$ cat src/rtl/mips_pkg.sv
// Shared definitions for the MIPS front end: opcode constants, the fetch
// step, the default reset PC, the fetch FSM encoding and the queue entry
// layout used between the fetch unit and its buffer.
package mips_pkg;

    // Major opcodes the control decoder keys on (instr[31:26]).
    localparam logic [5:0] OP_RTYPE = 6'b000000;
    localparam logic [5:0] OP_LW    = 6'b100011;
    localparam logic [5:0] OP_SW    = 6'b101011;
    localparam logic [5:0] OP_BEQ   = 6'b000100;

    // Byte distance between consecutive instruction words.
    localparam logic [31:0] PC_STEP = 32'd4;

    // PC loaded at reset unless the instance overrides it.
    localparam logic [31:0] DEFAULT_RESET_PC = 32'h0000_0000;

    // Fetch control states.
    typedef enum logic [1:0] {
        IDLE  = 2'd0,   // one settling cycle after reset release
        REQ   = 2'd1,   // normal fetching, gated by queue space
        DRAIN = 2'd2    // waiting out a request made stale by a redirect
    } fetchState_t;

    // One queued instruction together with the address it came from.
    typedef struct packed {
        logic [31:0] pc;
        logic [31:0] instr;
    } fetchEntry_t;

    // Word-align a byte address by clearing the two low bits.
    function automatic logic [31:0] wordAlign(input logic [31:0] addr);
        return {addr[31:2], 2'b00};
    endfunction

endpackage

$ cat src/rtl/fetch_buffer.sv
// Two-entry FIFO of {pc, instr} between instruction memory and decode.
// A push and a pop may happen in the same cycle even when full; flush
// empties the queue in one cycle. Popped slots keep their contents.
module fetch_buffer
    import mips_pkg::*;
(
    input  logic        clk,
    input  logic        rst_n,
    input  logic        push,
    input  logic        pop,
    input  logic        flush,
    input  fetchEntry_t pushEntry,
    output logic [1:0]  count,
    output fetchEntry_t headEntry
);

    fetchEntry_t entries [2];
    logic        rdPtr;
    logic        wrPtr;

    // Entry storage: written on push, suppressed while flushing.
    // NOTE: the storage is reset (it is only two entries) because the head
    // outputs must read as zero straight out of reset; a deeper queue would
    // leave the array unreset and rely on count to qualify the head.
    always_ff @(posedge clk or negedge rst_n) begin
        if (!rst_n) begin
            entries[0] <= '0;
            entries[1] <= '0;
        end else if (push && !flush) begin
            entries[wrPtr] <= pushEntry;
        end
    end

    // Pointer and occupancy bookkeeping.
    // NOTE: every register here uses <= so all right-hand sides see the
    // values from before this edge; blocking = would make count depend on
    // statement order and break the simultaneous push/pop case.
    always_ff @(posedge clk or negedge rst_n) begin
        if (!rst_n) begin
            rdPtr <= 1'b0;
            wrPtr <= 1'b0;
            count <= 2'd0;
        end else if (flush) begin
            wrPtr <= rdPtr;
            count <= 2'd0;
        end else begin
            if (push) begin
                wrPtr <= ~wrPtr;
            end
            if (pop) begin
                rdPtr <= ~rdPtr;
            end
            count <= count + {1'b0, push} - {1'b0, pop};
        end
    end

    assign headEntry = entries[rdPtr];

endmodule

$ cat src/rtl/instr_fetch.sv
// Instruction fetch unit: owns the PC, issues one word request at a time
// over imem_req/imem_ack, queues returned words in a 2-entry buffer and
// hands them to decode over if_valid/id_ready. A taken branch flushes the
// queue and restarts fetch at the target; a request already in flight is
// drained and its word discarded.
// Optional build macro IFETCH_PERF_EN adds perf_fetched/perf_stall counters.
module instr_fetch
    import mips_pkg::*;
#(
    parameter logic [31:0] RESET_PC = DEFAULT_RESET_PC
)
(
    input  logic        clk,
    input  logic        rst_n,
    output logic        imem_req,
    output logic [31:0] imem_addr,
    input  logic        imem_ack,
    input  logic [31:0] imem_rdata,
    output logic        if_valid,
    output logic [31:0] if_instr,
    output logic [31:0] if_pc,
    output logic [5:0]  if_opcode,
    input  logic        id_ready,
    input  logic        redirect_valid,
    input  logic [31:0] redirect_pc
`ifdef IFETCH_PERF_EN
    ,
    output logic [31:0] perf_fetched,
    output logic [31:0] perf_stall
`endif
);

    fetchState_t state;
    fetchState_t stateNext;
    logic [31:0] pc;
    logic [31:0] pcNext;
    logic [31:0] pendPc;
    logic [31:0] pendPcNext;
    logic        armed;

    logic        push;
    logic        pop;
    logic        flush;
    logic        popReq;
    logic [1:0]  count;
    logic [31:0] target;
    fetchEntry_t headEntry;
    fetchEntry_t pushEntry;

    assign target    = wordAlign(redirect_pc);
    assign popReq    = if_valid && id_ready;
    assign pushEntry = '{pc: pc, instr: imem_rdata};

    // State, PC and pending redirect target registers.
    always_ff @(posedge clk or negedge rst_n) begin
        if (!rst_n) begin
            state  <= IDLE;
            pc     <= RESET_PC;
            pendPc <= RESET_PC;
            armed  <= 1'b0;
        end else begin
            state  <= stateNext;
            pc     <= pcNext;
            pendPc <= pendPcNext;
            // The first edge after reset release only arms the FSM, so
            // IDLE occupies one full clock cycle before fetching starts.
            armed  <= 1'b1;
        end
    end

    // Next-state, request gating and queue control.
    // NOTE: every output of this block is given a default before the case
    // statement; a path that left one unassigned would infer a latch.
    always_comb begin
        stateNext  = state;
        pcNext     = pc;
        pendPcNext = pendPc;
        imem_req   = 1'b0;
        push       = 1'b0;
        pop        = 1'b0;
        flush      = 1'b0;

        case (state)
            IDLE: begin
                if (redirect_valid) begin
                    pcNext = target;
                end
                if (armed) begin
                    stateNext = REQ;
                end
            end

            REQ: begin
                // Request only when the word has somewhere to land, counting
                // a slot freed by this cycle's pop. Occupancy never rises
                // while a request waits, so a raised request stays raised.
                imem_req = (count < 2'd2) || popReq;
                if (redirect_valid) begin
                    flush = 1'b1;
                    if (imem_req && !imem_ack) begin
                        // The in-flight request must complete at its
                        // original address; remember where to go after.
                        stateNext  = DRAIN;
                        pendPcNext = target;
                    end else begin
                        // Nothing outstanding, or it completes now and the
                        // word is simply dropped.
                        pcNext = target;
                    end
                end else begin
                    pop = popReq;
                    if (imem_req && imem_ack) begin
                        push   = 1'b1;
                        pcNext = pc + PC_STEP;
                    end
                end
            end

            DRAIN: begin
                // Hold the stale request until memory answers; the queue is
                // already empty, and later redirects only retarget.
                imem_req = 1'b1;
                if (redirect_valid) begin
                    flush      = 1'b1;
                    pendPcNext = target;
                end
                if (imem_ack) begin
                    stateNext = REQ;
                    pcNext    = redirect_valid ? target : pendPc;
                end
            end

            default: begin
                stateNext = IDLE;
            end
        endcase
    end

    assign imem_addr = pc;

    fetch_buffer u_fetch_buffer (
        .clk       (clk),
        .rst_n     (rst_n),
        .push      (push),
        .pop       (pop),
        .flush     (flush),
        .pushEntry (pushEntry),
        .count     (count),
        .headEntry (headEntry)
    );

    assign if_valid  = (count != 2'd0);
    assign if_instr  = headEntry.instr;
    assign if_pc     = headEntry.pc;
    assign if_opcode = headEntry.instr[31:26];

`ifdef IFETCH_PERF_EN
    // Free-running counters of delivered instructions and decode stalls.
    always_ff @(posedge clk or negedge rst_n) begin
        if (!rst_n) begin
            perf_fetched <= 32'd0;
            perf_stall   <= 32'd0;
        end else begin
            perf_fetched <= perf_fetched + 32'(pop);
            perf_stall   <= perf_stall + 32'(if_valid && !id_ready);
        end
    end
`endif

endmodule

$ cat config.mk
export PLATFORM = asap7
export DESIGN_NAME = instr_fetch
export DESIGN_NICKNAME = d
export VERILOG_FILES = /design/src/rtl/mips_pkg.sv /design/src/rtl/fetch_buffer.sv /design/src/rtl/instr_fetch.sv
export SDC_FILE = /design/constraint.sdc
export NUM_CORES = 1
export LEC_CHECK = 0
export BUFFER_PORTS_ARGS = -buffer_cell BUFx2_ASAP7_75t_R
export CAP_MARGIN = 30
export CORE_AREA = 0.8 0.8 13.3 25.9
export CORNER = TC
export DETAILED_ROUTE_END_ITERATION = 16
export DIE_AREA = 0 0 14.1 26.7
export PLACE_DENSITY_LB_ADDON = 0.2
export SKIP_CTS_REPAIR_TIMING = 1
export SLEW_MARGIN = 20
export SYNTH_ARGS = -nofsm -noshare
export SYNTH_HDL_FRONTEND = slang
export SYNTH_SLANG_ARGS = --single-unit
$ cat constraint.sdc
# times in ps, capacitances in fF
create_clock -name clk -period 310 [get_ports clk]
set_input_delay 46.5 -clock clk [delete_from_list [all_inputs] [get_ports clk]]
set_output_delay 46.5 -clock clk [all_outputs]
set_load 1 [all_outputs]
==> results.env, run 1 <==
FLOORPLAN.DIE.WIDTH_UM=14.1
FINALHOLDWORSTSLACK_PS=2.02
WORSTSKEWPAIRLATENCY_PS=83
MAX_SLEW.WORST_PIN.SLEW_PS=109
SYNTH_COMPOUND_GATE_AREA_SHARE_PCT=23.6
ANTENNA_CELLS=0
CLK_PATH_BUF_DEPTH=2
CLOCK_SINK_COUNT=199
STATUS='finished with violations'
FMAX_MHz=3070
POSTSYNTHAREAPERCELL_UM2=0.138
GROUTE.USAGE.OVERALL_PCT=11.5
LARGEST_FAMILY_OF_LOGIC_CELLS_BY_SYNTHESIZED_AREA='compound AO/OA/AOI/OAI gates'
YOSYS_REGISTER_BITS=199
DPL-INSTANCE-AREA_UM2=190
TIMING.HOLD.WORST.CLASS='primary input to flop'
FINAL-MAX-SLEW-VIOLATION-COUNT=0
POWER.SHARE.CLOCK_PCT=16.0
LAYOUT_COMMON_CELLS='BUFx2_ASAP7_75t_R, TIEHIx1_ASAP7_75t_R, DFFASRHQNx1_ASAP7_75t_R, INVx1_ASAP7_75t_R, OA21x2_ASAP7_75t_R'
PLACEMENT_ROWS=92
FINAL_NET_COUNT=1688
MULTI_INPUT_COMB_AREA_UM2=75.5
FLOORPLAN.DIE_AREA_UM2=376
PLACE_INST=1706
FINALPOWER_uW=4760
GRT.OVERFLOW.TOTAL=0
CELLLEAKAGEPOWER_uW=0.151
INITIALDRTVIOLATIONCOUNT=333
POST-ROUTE-PERIOD-UTIL_PCT=105
WORSTSETUPPATHTYPE='flop to output port'
LAYOUT.AREA.SEQ_UM2=75.4
FINALWORSTPATHREQUIREDPERIOD_PS=325
HTREE_LEVELS=4
COREAREA_UM2=310
MAPPEDNETLISTAREA_UM2=162
HPWL_AFTER_DETAILED_PLACEMENT_UM=2590
FINALINSTANCEAREA_UM2=207
ROUTED_LENGTH_PER_INSTANCE_UM=2.08
IO_PINS=173
LARGEST_NET_DEGREE_AT_THE_START_OF_GLOBAL_ROUTING=123
CRITICAL_PATH.MAX_STAGE_DELAY_PS=56
MOST_COMMON_CELL_AFTER_LAYOUT_FILL_AND_TAPS_ASIDE='BUFx2_ASAP7_75t_R'
FLOORPLAN.INITIALDENSITY_PCT=52.4
DRV_CAP=0
RSZ0062_AT_GRT='true'
SYNTHSIMPLEGATEAREAFRAC_PCT=21.8
POWER-PER-CELL-AREA_mW_PER_MM2=23000
ANT_NETS=0
COMBPWRFRAC_PCT=51.4
CP_MAX_FO=31
FINAL.SETUP_SKEW_PS=9.07
VDD_IR_DROP_MAX_mV=6.89
YOSYS_WARNINGS=1
FRACTION_OF_FINAL_LAYOUT_CELLS_WITH_DRIVE_STRENGTH_GREATER_THAN_1_PCT=37.6
GRT_PASS1_WL_UM=5510
DRT-VIAS-PER-INSTANCE=6.75
SYNTH_CELLS=1173
GP_CONGESTION=0.538
SWITCHING_SHARE_PCT=37.2
ROUTE.DETAILED.DRC=0
N_FILL_CELL=1656
M3_WIRELENGTH_FROM_DETAILED_ROUTING_UM=2140
SYNTH_UNIQUE_CELLS=31
WORST_SETUP_PATH_START_KIND='flop'
WORST-ENDPOINT-ARRIVAL_PS=279
NETSWITCHINGPOWER_uW=1770
NUMBER_OF_GLOBAL_ROUTE_VIAS_BEFORE_REPAIR=11100
INTERNAL_POWER_uW=2990
DETAIL_ROUTE.WIRELENGTH_UM=3770
M2_WL_UM=1190
M4ROUTEDLENGTH_UM=364
CP_CELL_SEQUENCE='BUFx3, BUFx24, NAND2x1, OA21x2, BUFx2'
CP_DATA_REQUIRED_TIME_PS=264
VIAS=12300
SYNTHXORXNORAREAFRAC_PCT=0.198
DIE_HEIGHT_UM=26.7
SETUP_WS_PS=-15.5
SEQUENTIAL_AREA_SHARE_AFTER_SYNTHESIS_PCT=46.5
POWER_FRAC_SEQ_PCT=32.6
DRTPASS1ITERATIONS=6
CTS_ROOT_BUF='BUFx8_ASAP7_75t_R'
CTS_MADE_BUFFERS=17
VIOLATIONS='negative setup slack'
FIN_UTIL_PCT=66.9
SYNTH_FA_HA_AREA_SHARE_PCT=0
WORST_SLEW_MARGIN_REL_PCT=66.0
CTS_TREE='built'
SETUP-VIOLATIONS-FINAL=67
PLACE.PORT_BUFFERS=170
CLK_PIN_SLEW_PS=16
CRITPATHSLOWESTCELL='DFFASRHQNx1_ASAP7_75t_R'
LAYOUT.CELLS.NON_FILLER=1816
END_KIND='output port'
SYN2LAYOUT_AREA_GROWTH_PCT=27.7
TIMING.FINAL.HOLD_VIOLATIONS=0
synth_stat cells:
cell type                  n  area share, %
OA22x2_ASAP7_75t_R         3           0.27
AOI221x1_ASAP7_75t_R       3           0.38
BUFx6f_ASAP7_75t_R         3           0.27
BUFx2_ASAP7_75t_R         89            4.0
NOR3x1_ASAP7_75t_R         3           0.30
AOI21x1_ASAP7_75t_R       39            2.8
NAND2x1_ASAP7_75t_R      128            6.9
OAI22x1_ASAP7_75t_R        4           0.36
AND5x1_ASAP7_75t_R         1          0.072
OAI21x1_ASAP7_75t_R       14            1.0
OR5x1_ASAP7_75t_R          3           0.22
AND3x1_ASAP7_75t_R        23            1.2
OR2x2_ASAP7_75t_R         21            1.1
OR4x1_ASAP7_75t_R         26            1.6
TIEHIx1_ASAP7_75t_R        1          0.027
AND4x1_ASAP7_75t_R         9           0.57
AND2x2_ASAP7_75t_R        77            4.2
AOI22x1_ASAP7_75t_R       17            1.5
OR3x1_ASAP7_75t_R         28            1.5
OA21x2_ASAP7_75t_R       115            7.2
BUFx3_ASAP7_75t_R          9           0.49
NOR2x1_ASAP7_75t_R        75            4.0
AO221x1_ASAP7_75t_R        8           0.72
OA211x2_ASAP7_75t_R        3           0.22
INVx1_ASAP7_75t_R        119            3.2
XNOR2x2_ASAP7_75t_R        2           0.20
AO21x1_ASAP7_75t_R       114            6.1
AO222x2_ASAP7_75t_R        1           0.11
DFFASRHQNx1_ASAP7_75t_R  199             46
AO22x1_ASAP7_75t_R        24            1.9
AO32x1_ASAP7_75t_R        12           0.86
routing by layer:
layer	up-vias	GRT usage, %	share of wire (%)
M4	88	2.72	9.7
M3	792	26.7	57
M2	6792	23.4	31
M7	-	0	0
M5	0	2.70	2.1
M1	4594	-	-
M6	0	0	0
through the flow:
stage | worst slack (ps) | setup TNS, ps
5_1_grt | -22.3 | -1123
4_1_cts | -30.9 | -1708
3_5_place_dp | -3.09 | -4.54
2_1_floorplan | -4.25 | -8.28
3_3_place_gp | -2.04 | -2.04
6_report | -15.5 | -596
cell families after synthesis:
kind of cell              after synthesis
xor gates and xnor gates                2
other                                   1
AOI/OAI and AO/OA                     357
and+or+nand+nor                       394
buffers and inverters                 220
DFF                                   199
area by class of cell:
type                    instances  share of cell area, %
inverters                     119                   2.52
tie cells                     200                   4.22
multi-input cells             753                   36.5
clock inverters                12                   1.03
clock buffers                  20                   2.84
flip-flops and latches        199                   36.4
well taps                     184                   2.59
repair buffers                329                   13.9
sequential cells by signal, summed over array words and instances, names as in the netlist:
name and count:
armed 1, imem_addr 32, pendPc 32, state 2, u_fetch_buffer.count 2, u_fetch_buffer.entries 128, u_fetch_buffer.rdPtr 1, u_fetch_buffer.wrPtr 1
worst max-delay path: cells and delay by family (launching register included):
| kind | cells | cell delay [ps] |
|---|---|---|
| buffers and inverters | 3 | 79 |
| DFF | 1 | 56 |
| AOI/OAI and AO/OA | 1 | 24 |
| and+or+nand+nor | 1 | 24 |
final timing paths:
check	to	slack (ps)	cells past startpoint	start
setup / recovery	if_instr[2]	-15	5	u_fetch_buffer.rdPtr
hold / removal	u_fetch_buffer.entries[85]	2	3	imem_rdata[21]
setup reg to reg	imem_addr[25]	1	6	imem_addr[11]
hold reg to reg	u_fetch_buffer.entries[101]	58	1	u_fetch_buffer.entries[101]
max in group asynchronous	u_fetch_buffer.entries[36]	188	4	rst_n
min in group asynchronous	u_fetch_buffer.entries[55]	5	3	rst_n
power by group through the flow:
stage	combinational [µW]	sequential (µW)	clock (µW)
after floorplan	1640	1540	0
after global placement	2200	1550	0
after detailed placement	2220	1550	0
after CTS	2230	1540	766
after global routing	2550	1570	791
final	2450	1550	760
(Power assumes the default switching activity.)
==> inputs of run 2 (changes only) <==
--- a/config.mk
+++ b/config.mk
@@ -9,6 +9,6 @@
 export CAP_MARGIN = 30
-export CORE_AREA = 0.8 0.8 13.3 25.9
+export CORE_AREA = 0.8 0.8 19.4 17.8
 export CORNER = TC
 export DETAILED_ROUTE_END_ITERATION = 16
-export DIE_AREA = 0 0 14.1 26.7
+export DIE_AREA = 0 0 20.2 18.6
 export PLACE_DENSITY_LB_ADDON = 0.2
==> constraint.sdc (replaced) <==
# times in ps, capacitances in fF
create_clock -name clk -period 310 [get_ports clk]
set_input_delay 31 -clock clk [delete_from_list [all_inputs] [get_ports clk]]
set_output_delay 31 -clock clk [all_outputs]
set_load 1 [all_outputs]
==> run 2 against run 1 <==
Net effect: the run now ends clean; critical path type unchanged; worst setup slack better by 19 ps; critical path depth stayed put; non-clock buffer count is 117 higher; via count is 3.5% higher; final area is 1.1% higher; sequential cell count stayed put.
==> results.env, run 2 (same netlist as run 1, synthesis figures left out) <==
END_KIND='output port'
GRT.OVERFLOW.TOTAL=0  # unchanged
STATUS='finished clean'
FMAX_MHz=3260  # +6.1%
WORSTSETUPPATHTYPE='flop to output port'
RSZ0062_AT_GRT='true'
POWER-PER-CELL-AREA_mW_PER_MM2=21400  # -7.0%
M3_WIRELENGTH_FROM_DETAILED_ROUTING_UM=1750  # -18%
ANTENNA_CELLS=0  # unchanged
FINAL-MAX-SLEW-VIOLATION-COUNT=0  # unchanged
CP_MAX_FO=5  # -84%
FINAL_NET_COUNT=1805  # +6.9%
FRACTION_OF_FINAL_LAYOUT_CELLS_WITH_DRIVE_STRENGTH_GREATER_THAN_1_PCT=40.2  # +2.6 points
MAX_SLEW.WORST_PIN.SLEW_PS=100  # -8.58 ps
ROUTED_LENGTH_PER_INSTANCE_UM=1.89  # -8.7%
CLOCK_SINK_COUNT=199  # unchanged
M4ROUTEDLENGTH_UM=384  # +5.5%
HPWL_AFTER_DETAILED_PLACEMENT_UM=2410  # -6.9%
MIN_DELAY_WORST_ENDPOINT='pendPc[28]'
REGMOSTFLOPS='u_fetch_buffer.entries'
DETAIL_ROUTE.WIRELENGTH_UM=3550  # -5.9%
WORST-ENDPOINT-ARRIVAL_PS=276  # -3 ps
DRV_CAP=0  # unchanged
POST-ROUTE-PERIOD-UTIL_PCT=99.0  # -6.0 points
TIMING.HOLD.WORST.CLASS='primary input to flop'
LAYOUT_COMMON_CELLS='BUFx2_ASAP7_75t_R, TIEHIx1_ASAP7_75t_R, DFFASRHQNx1_ASAP7_75t_R, NAND2x1_ASAP7_75t_R, INVx1_ASAP7_75t_R'
VIAS=12700  # +3.5%
FINAL.SETUP_SKEW_PS=7.37  # -1.70 ps
LARGEST_REGISTER_FF_COUNT=128  # unchanged
PLACE_WS_PS=3.90  # +6.98 ps
CELLLEAKAGEPOWER_uW=0.151  # +0.17%
ANT_NETS=0  # unchanged
CTS_ROOT_BUF='BUFx4_ASAP7_75t_R'
DIE_HEIGHT_UM=18.6  # -30%
FLOORPLAN.DIE_AREA_UM2=376  # -0.20%
ROUTE.DETAILED.DRC=0  # unchanged
FINALWORSTPATHREQUIREDPERIOD_PS=307  # -18.6 ps
TIMING.FINAL.HOLD_VIOLATIONS=0  # unchanged
WORST_SETUP_PATH_START_KIND='flop'
PLACEMENT_ROWS=62  # -33%
HOLD_START='redirect_pc[28]'
REG2REG_SLACK_PS=3  # +2 ps
FINALSETUPTNS_PS=0  # +596 ps
WORSTSKEWPAIRLATENCY_PS=90  # +7 ps
SYN2LAYOUT_AREA_GROWTH_PCT=29.1
SETUP-VIOLATIONS-FINAL=0  # -100%
PLACE.PORT_BUFFERS=170  # unchanged
NUMBER_OF_GLOBAL_ROUTE_VIAS_BEFORE_REPAIR=10500  # -5.8%
DRT-VIAS-PER-INSTANCE=6.78  # +0.44%
FLOORPLAN.INITIALDENSITY_PCT=52.2  # -0.19 points
IO_PINS=173  # unchanged
DRTPASS1ITERATIONS=4  # -2
CLK_PIN_SLEW_PS=22  # +7 ps
REG2REG_FROM='imem_addr[10]'
CTS_TREE='built'
WORST_SLEW_MARGIN_REL_PCT=68.7  # +2.7 points
FLOORPLAN.DIE.WIDTH_UM=20.2  # +43%
M2_WL_UM=1340  # +13%
GROUTE.USAGE.OVERALL_PCT=10.8  # -0.70 points
HTREE_LEVELS=4  # unchanged
MOST_COMMON_CELL_AFTER_LAYOUT_FILL_AND_TAPS_ASIDE='BUFx2_ASAP7_75t_R'
CLK_PATH_BUF_DEPTH=2  # unchanged
CTS_MADE_BUFFERS=17  # unchanged
GP_CONGESTION=0.593  # +10%
WORST_HOLD_PATH.NUM_CELLS=4  # +1
GRT_PASS1_WL_UM=5240  # -4.9%
LARGEST_NET_DEGREE_AT_THE_START_OF_GLOBAL_ROUTING=97  # -21%
COREAREA_UM2=311  # +0.36%
SETUP_WS_PS=3.12  # +18.6 ps
VDD_IR_DROP_MAX_mV=7.92  # +15%
CRIT-REG2REG-CAPTURE='imem_addr[25]'
INITIALDRTVIOLATIONCOUNT=263  # -21%
CP_DATA_REQUIRED_TIME_PS=279  # +16 ps
WORSTREGTOREGCELLS=6  # unchanged
-- run 2: changes by cell type in the layout (fill, tap and decap cells not counted), moves of 2 or more --
cell,delta
INVx6_ASAP7_75t_R,+2
BUFx3_ASAP7_75t_R,-27
BUFx2_ASAP7_75t_R,+148
BUFx16f_ASAP7_75t_R,-18
NAND2x2_ASAP7_75t_R,-26
CKINVDCx5p33_ASAP7_75t_R,-2
NAND2x1_ASAP7_75t_R,+26
BUFx4f_ASAP7_75t_R,-2
INVx5_ASAP7_75t_R,-4
BUFx10_ASAP7_75t_R,+13
-- run 2: power by group --
part | total [µW] | internal (µW) | switching, µW
sequential | 1530 | 1290 | 240
combinational | 2350 | 1230 | 1130
clock | 590 | 271 | 319
total | 4470 | 2790 | 1690
-- run 2: layout make-up --
class	instances	area (µm²)
inverters	119	5.23
clock inverters	13	2.55
clock buffers	18	3.57
repair buffers	446	36.3
well taps	124	3.62
tie cells	200	8.75
fillers	1638	102
multi-input cells	753	74.0
flip-flops and latches	199	75.4
-- run 2: worst max-delay path, stage by stage, from the launching register on --
cell and delay, ps:
DFFASRHQNx1_ASAP7_75t_R 79, BUFx6f_ASAP7_75t_R 28, BUFx12f_ASAP7_75t_R 16, AND3x1_ASAP7_75t_R 25, OR2x2_ASAP7_75t_R 21, BUFx3_ASAP7_75t_R 17
-- run 2: per-layer routing --
layer	part of all wire (%)	GRT usage [%]
M7	0	0
M6	0	0
M5	1.9	2.09
M4	11	3.12
M3	49	21.0
M2	38	27.0
-- run 2: metrics by stage --
stage	utilization, %	instances	hold slack [ps]	cell area (µm²)	power [µW]
floorplan	-	1372	9.84	171	3190
global placement	60.4	1642	53.7	188	3760
detailed placement	60.4	1642	56.0	188	3790
CTS	62.3	1673	-42.0	194	4370
global route	67.4	1872	1.32	209	4640
finish	67.4	1872	5.88	209	4470
-- run 2: how the worst max path moves through the flow --
| stage | startpoint | to | slack (ps) |
|---|---|---|---|
| floorplan | imem_addr[3] | imem_addr[25] | -4 |
| global placement | imem_addr[11] | imem_addr[25] | 5 |
| detailed placement | imem_addr[11] | imem_addr[25] | 4 |
| CTS | u_fetch_buffer.rdPtr | if_instr[27] | -49 |
| global route | u_fetch_buffer.rdPtr | if_instr[21] | -9 |
| finish | state[1] | imem_req | 3 |
==> inputs of run 3 (changes only) <==
==> constraint.sdc (replaced) <==
# times in ps, capacitances in fF
create_clock -name clk -period 310 [get_ports clk]
set_input_delay 15.5 -clock clk [delete_from_list [all_inputs] [get_ports clk]]
set_output_delay 15.5 -clock clk [all_outputs]
set_load 1 [all_outputs]
==> run 3 against run 2 <==
Net effect: cell count grew 2.9%; worst hold slack lost 1.9 ps; sequential share of layout area shrank 0.84 points; sequential power is essentially flat; sequential cell count is the same; largest cell class unchanged; highest routed layer unchanged.
==> results.env, run 3 (same netlist as run 1, synthesis figures left out) <==
STATUS='finished clean'
GP_CONGESTION=0.575  # -3.0%
ROUTED_LENGTH_PER_INSTANCE_UM=1.98  # +4.6%
FMAX_MHz=3240  # -0.66%
SWITCHING_SHARE_PCT=38.0  # +0.27 points
GRT.OVERFLOW.TOTAL=0  # unchanged
WORST_SETUP_PATH_START_KIND='flop'
REGMOSTFLOPS='u_fetch_buffer.entries'
CP_MAX_FO=96  # +91
WORSTSKEWPAIRLATENCY_PS=88  # -2 ps
CELLLEAKAGEPOWER_uW=0.155  # +2.8%
DETAIL_ROUTE.WIRELENGTH_UM=3820  # +7.7%
IO_PINS=173  # unchanged
TIMING.FINAL.HOLD_VIOLATIONS=0  # unchanged
ROUTE.DETAILED.DRC=0  # unchanged
MAX_SLEW.WORST_PIN.SLEW_PS=197  # +97.2 ps
NUMBER_OF_GLOBAL_ROUTE_VIAS_BEFORE_REPAIR=10400  # -0.56%
COREAREA_UM2=311  # unchanged
SETUP-VIOLATIONS-FINAL=0  # unchanged
SYN2LAYOUT_AREA_GROWTH_PCT=32.1
TIMING.HOLD.WORST.CLASS='primary input to async pin'
WORSTSETUPPATHTYPE='flop to flop'
REG2REG_SLACK_PS=1  # -2 ps
DRTPASS1ITERATIONS=4  # unchanged
MOST_COMMON_CELL_AFTER_LAYOUT_FILL_AND_TAPS_ASIDE='BUFx2_ASAP7_75t_R'
CTS_ROOT_BUF='BUFx4_ASAP7_75t_R'
TIMING.CRITICAL_PATH.MAX_DELAY_FAMILY='simple AND/OR/NAND/NOR gates'
LAYOUT_COMMON_CELLS='BUFx2_ASAP7_75t_R, TIEHIx1_ASAP7_75t_R, DFFASRHQNx1_ASAP7_75t_R, INVx1_ASAP7_75t_R, NAND2x1_ASAP7_75t_R'
GROUTE.USAGE.OVERALL_PCT=10.8  # about the same
NETSWITCHINGPOWER_uW=1760  # +4.2%
CLK_PATH_BUF_DEPTH=2  # unchanged
LARGEST_REGISTER_FF_COUNT=128  # unchanged
SETUP_WS_PS=1.08  # -2.04 ps
LARGEST_NET_DEGREE_AT_THE_START_OF_GLOBAL_ROUTING=129  # +33%
LAYOUT.CELLS.NON_FILLER=1926  # +2.9%
ANTENNA_CELLS=0  # unchanged
CTS_MADE_BUFFERS=17  # unchanged
INTERNAL_POWER_uW=2870  # +3.0%
POWER.SHARE.CLOCK_PCT=13.1  # about the same
POWER-PER-CELL-AREA_mW_PER_MM2=21600  # +1.0%
FLOORPLAN.DIE_AREA_UM2=376  # unchanged
DRV_CAP=0  # unchanged
FLOORPLAN.DIE.WIDTH_UM=20.2  # unchanged
VIAS=13200  # +3.6%
FINALWORSTPATHREQUIREDPERIOD_PS=309  # +2.04 ps
CRIT-REG2REG-CAPTURE='u_fetch_buffer.entries[69]'
WORST-ENDPOINT-ARRIVAL_PS=390  # +114 ps
FRACTION_OF_FINAL_LAYOUT_CELLS_WITH_DRIVE_STRENGTH_GREATER_THAN_1_PCT=42.6  # +2.3 points
WORSTREGTOREGCELLS=7  # +1
DRT-VIAS-PER-INSTANCE=6.83  # +0.67%
CRITICAL_PATH.MAX_STAGE_DELAY_PS=63  # -17 ps
FLOORPLAN.INITIALDENSITY_PCT=52.2  # unchanged
CTS_TREE='built'
FINAL-MAX-SLEW-VIOLATION-COUNT=0  # unchanged
TIMING.CRITICAL_PATH.BUF_INV=3  # unchanged
DIE_HEIGHT_UM=18.6  # unchanged
COMBPWRFRAC_PCT=53.6  # +1.0 points
GRT_PASS1_WL_UM=5250  # +0.25%
VDD_IR_DROP_MAX_mV=7.84  # -1.1%
REG2REG_FROM='state[0]'
WORST_SLEW_MARGIN_REL_PCT=38.3  # -30 points
CLK_PIN_SLEW_PS=20  # -2 ps
PLACE_INST=1635  # -0.43%
END_KIND='flop'
POWER_FRAC_SEQ_PCT=33.3  # -0.9 points
CLOCK_SINK_COUNT=199  # unchanged
PLACEMENT_ROWS=62  # unchanged
FINALHOLDWORSTSLACK_PS=3.99  # -1.88 ps
HTREE_LEVELS=4  # unchanged
HPWL_AFTER_DETAILED_PLACEMENT_UM=2380  # -1.4%
FINAL_NET_COUNT=1858  # +2.9%
FINAL.SETUP_SKEW_PS=5.90  # -1.47 ps
PLACE_WS_PS=3.21  # -0.682 ps
ANT_NETS=0  # unchanged
POST-ROUTE-PERIOD-UTIL_PCT=99.7  # +0.66 points
INITIALDRTVIOLATIONCOUNT=263  # unchanged
N_FILL_CELL=1599  # -2.4%
CP_CELL_SEQUENCE='INVx1, AND3x1, AND4x1, BUFx24, NOR2x1, AO21x1, BUFx2'
CP_DATA_REQUIRED_TIME_PS=391  # +112 ps
PLACE.PORT_BUFFERS=170  # unchanged
CRITPATHSLOWESTCELL='DFFASRHQNx1_ASAP7_75t_R'
==> run 3: final cells by class <==
class	count	area, µm²	share of cell area [%]
flip-flops and latches	199	75.4	35.2
multi-input cells	753	74.7	34.8
repair buffers	499	40.3	18.8
tie cells	200	8.75	4.08
inverters	119	5.21	2.43
well taps	124	3.62	1.69
clock buffers	18	3.57	1.67
clock inverters	14	2.93	1.37
==> run 3: power groups by stage <==
stage | registers, µW | clock network, µW | logic (µW)
final | 1540 | 606 | 2480
after global placement | 1550 | 0 | 2190
after CTS | 1530 | 610 | 2210
after floorplan | 1540 | 0 | 1640
after detailed placement | 1560 | 0 | 2200
after global routing | 1560 | 633 | 2600
==> run 3: stage by stage <==
stage	setup TNS (ps)	area, µm²	util, %	power, µW
2_1_floorplan	-8.28	171	-	3190
3_3_place_gp	0	187	60.1	3740
3_5_place_dp	0	187	60.1	3760
4_1_cts	-1145	193	62.2	4360
5_1_grt	-48.6	214	69.0	4800
6_report	0	214	69.0	4630
==> run 3: metal layers <==
metal  share of wire, %  vias up  routed length [µm]  global-route usage (%)
M4                   12       98                 468                    2.97
M5                  1.7        0                  66                    2.06
M1                    -     4934                   -                       -
M6                    0        0                   0                       0
M2                   36     7150                1370                    27.3
M3                   50      972                1910                    20.8
M7                    0        -                   0                       0
==> run 3: worst max-delay path by stage <==
| stage | startpoint | to | slack [ps] | cells past startpoint |
|---|---|---|---|---|
| 5_1_grt | state[0] | u_fetch_buffer.entries[89] | -8 | 7 |
| 2_1_floorplan | imem_addr[3] | imem_addr[25] | -4 | 7 |
| 4_1_cts | u_fetch_buffer.rdPtr | if_opcode[3] | -20 | 4 |
| 3_5_place_dp | imem_addr[16] | imem_addr[25] | 3 | 5 |
| 6_report | state[0] | u_fetch_buffer.entries[69] | 1 | 7 |
| 3_3_place_gp | imem_addr[10] | imem_addr[21] | 5 | 6 |
==> run 3: worst reg2reg max path: stages (launching register included) <==
cell and delay, ps:
DFFASRHQNx1_ASAP7_75t_R 63, INVx1_ASAP7_75t_R 19, AND3x1_ASAP7_75t_R 39, AND4x1_ASAP7_75t_R 44, BUFx24_ASAP7_75t_R 38, NOR2x1_ASAP7_75t_R 54, AO21x1_ASAP7_75t_R 26, BUFx2_ASAP7_75t_R 19
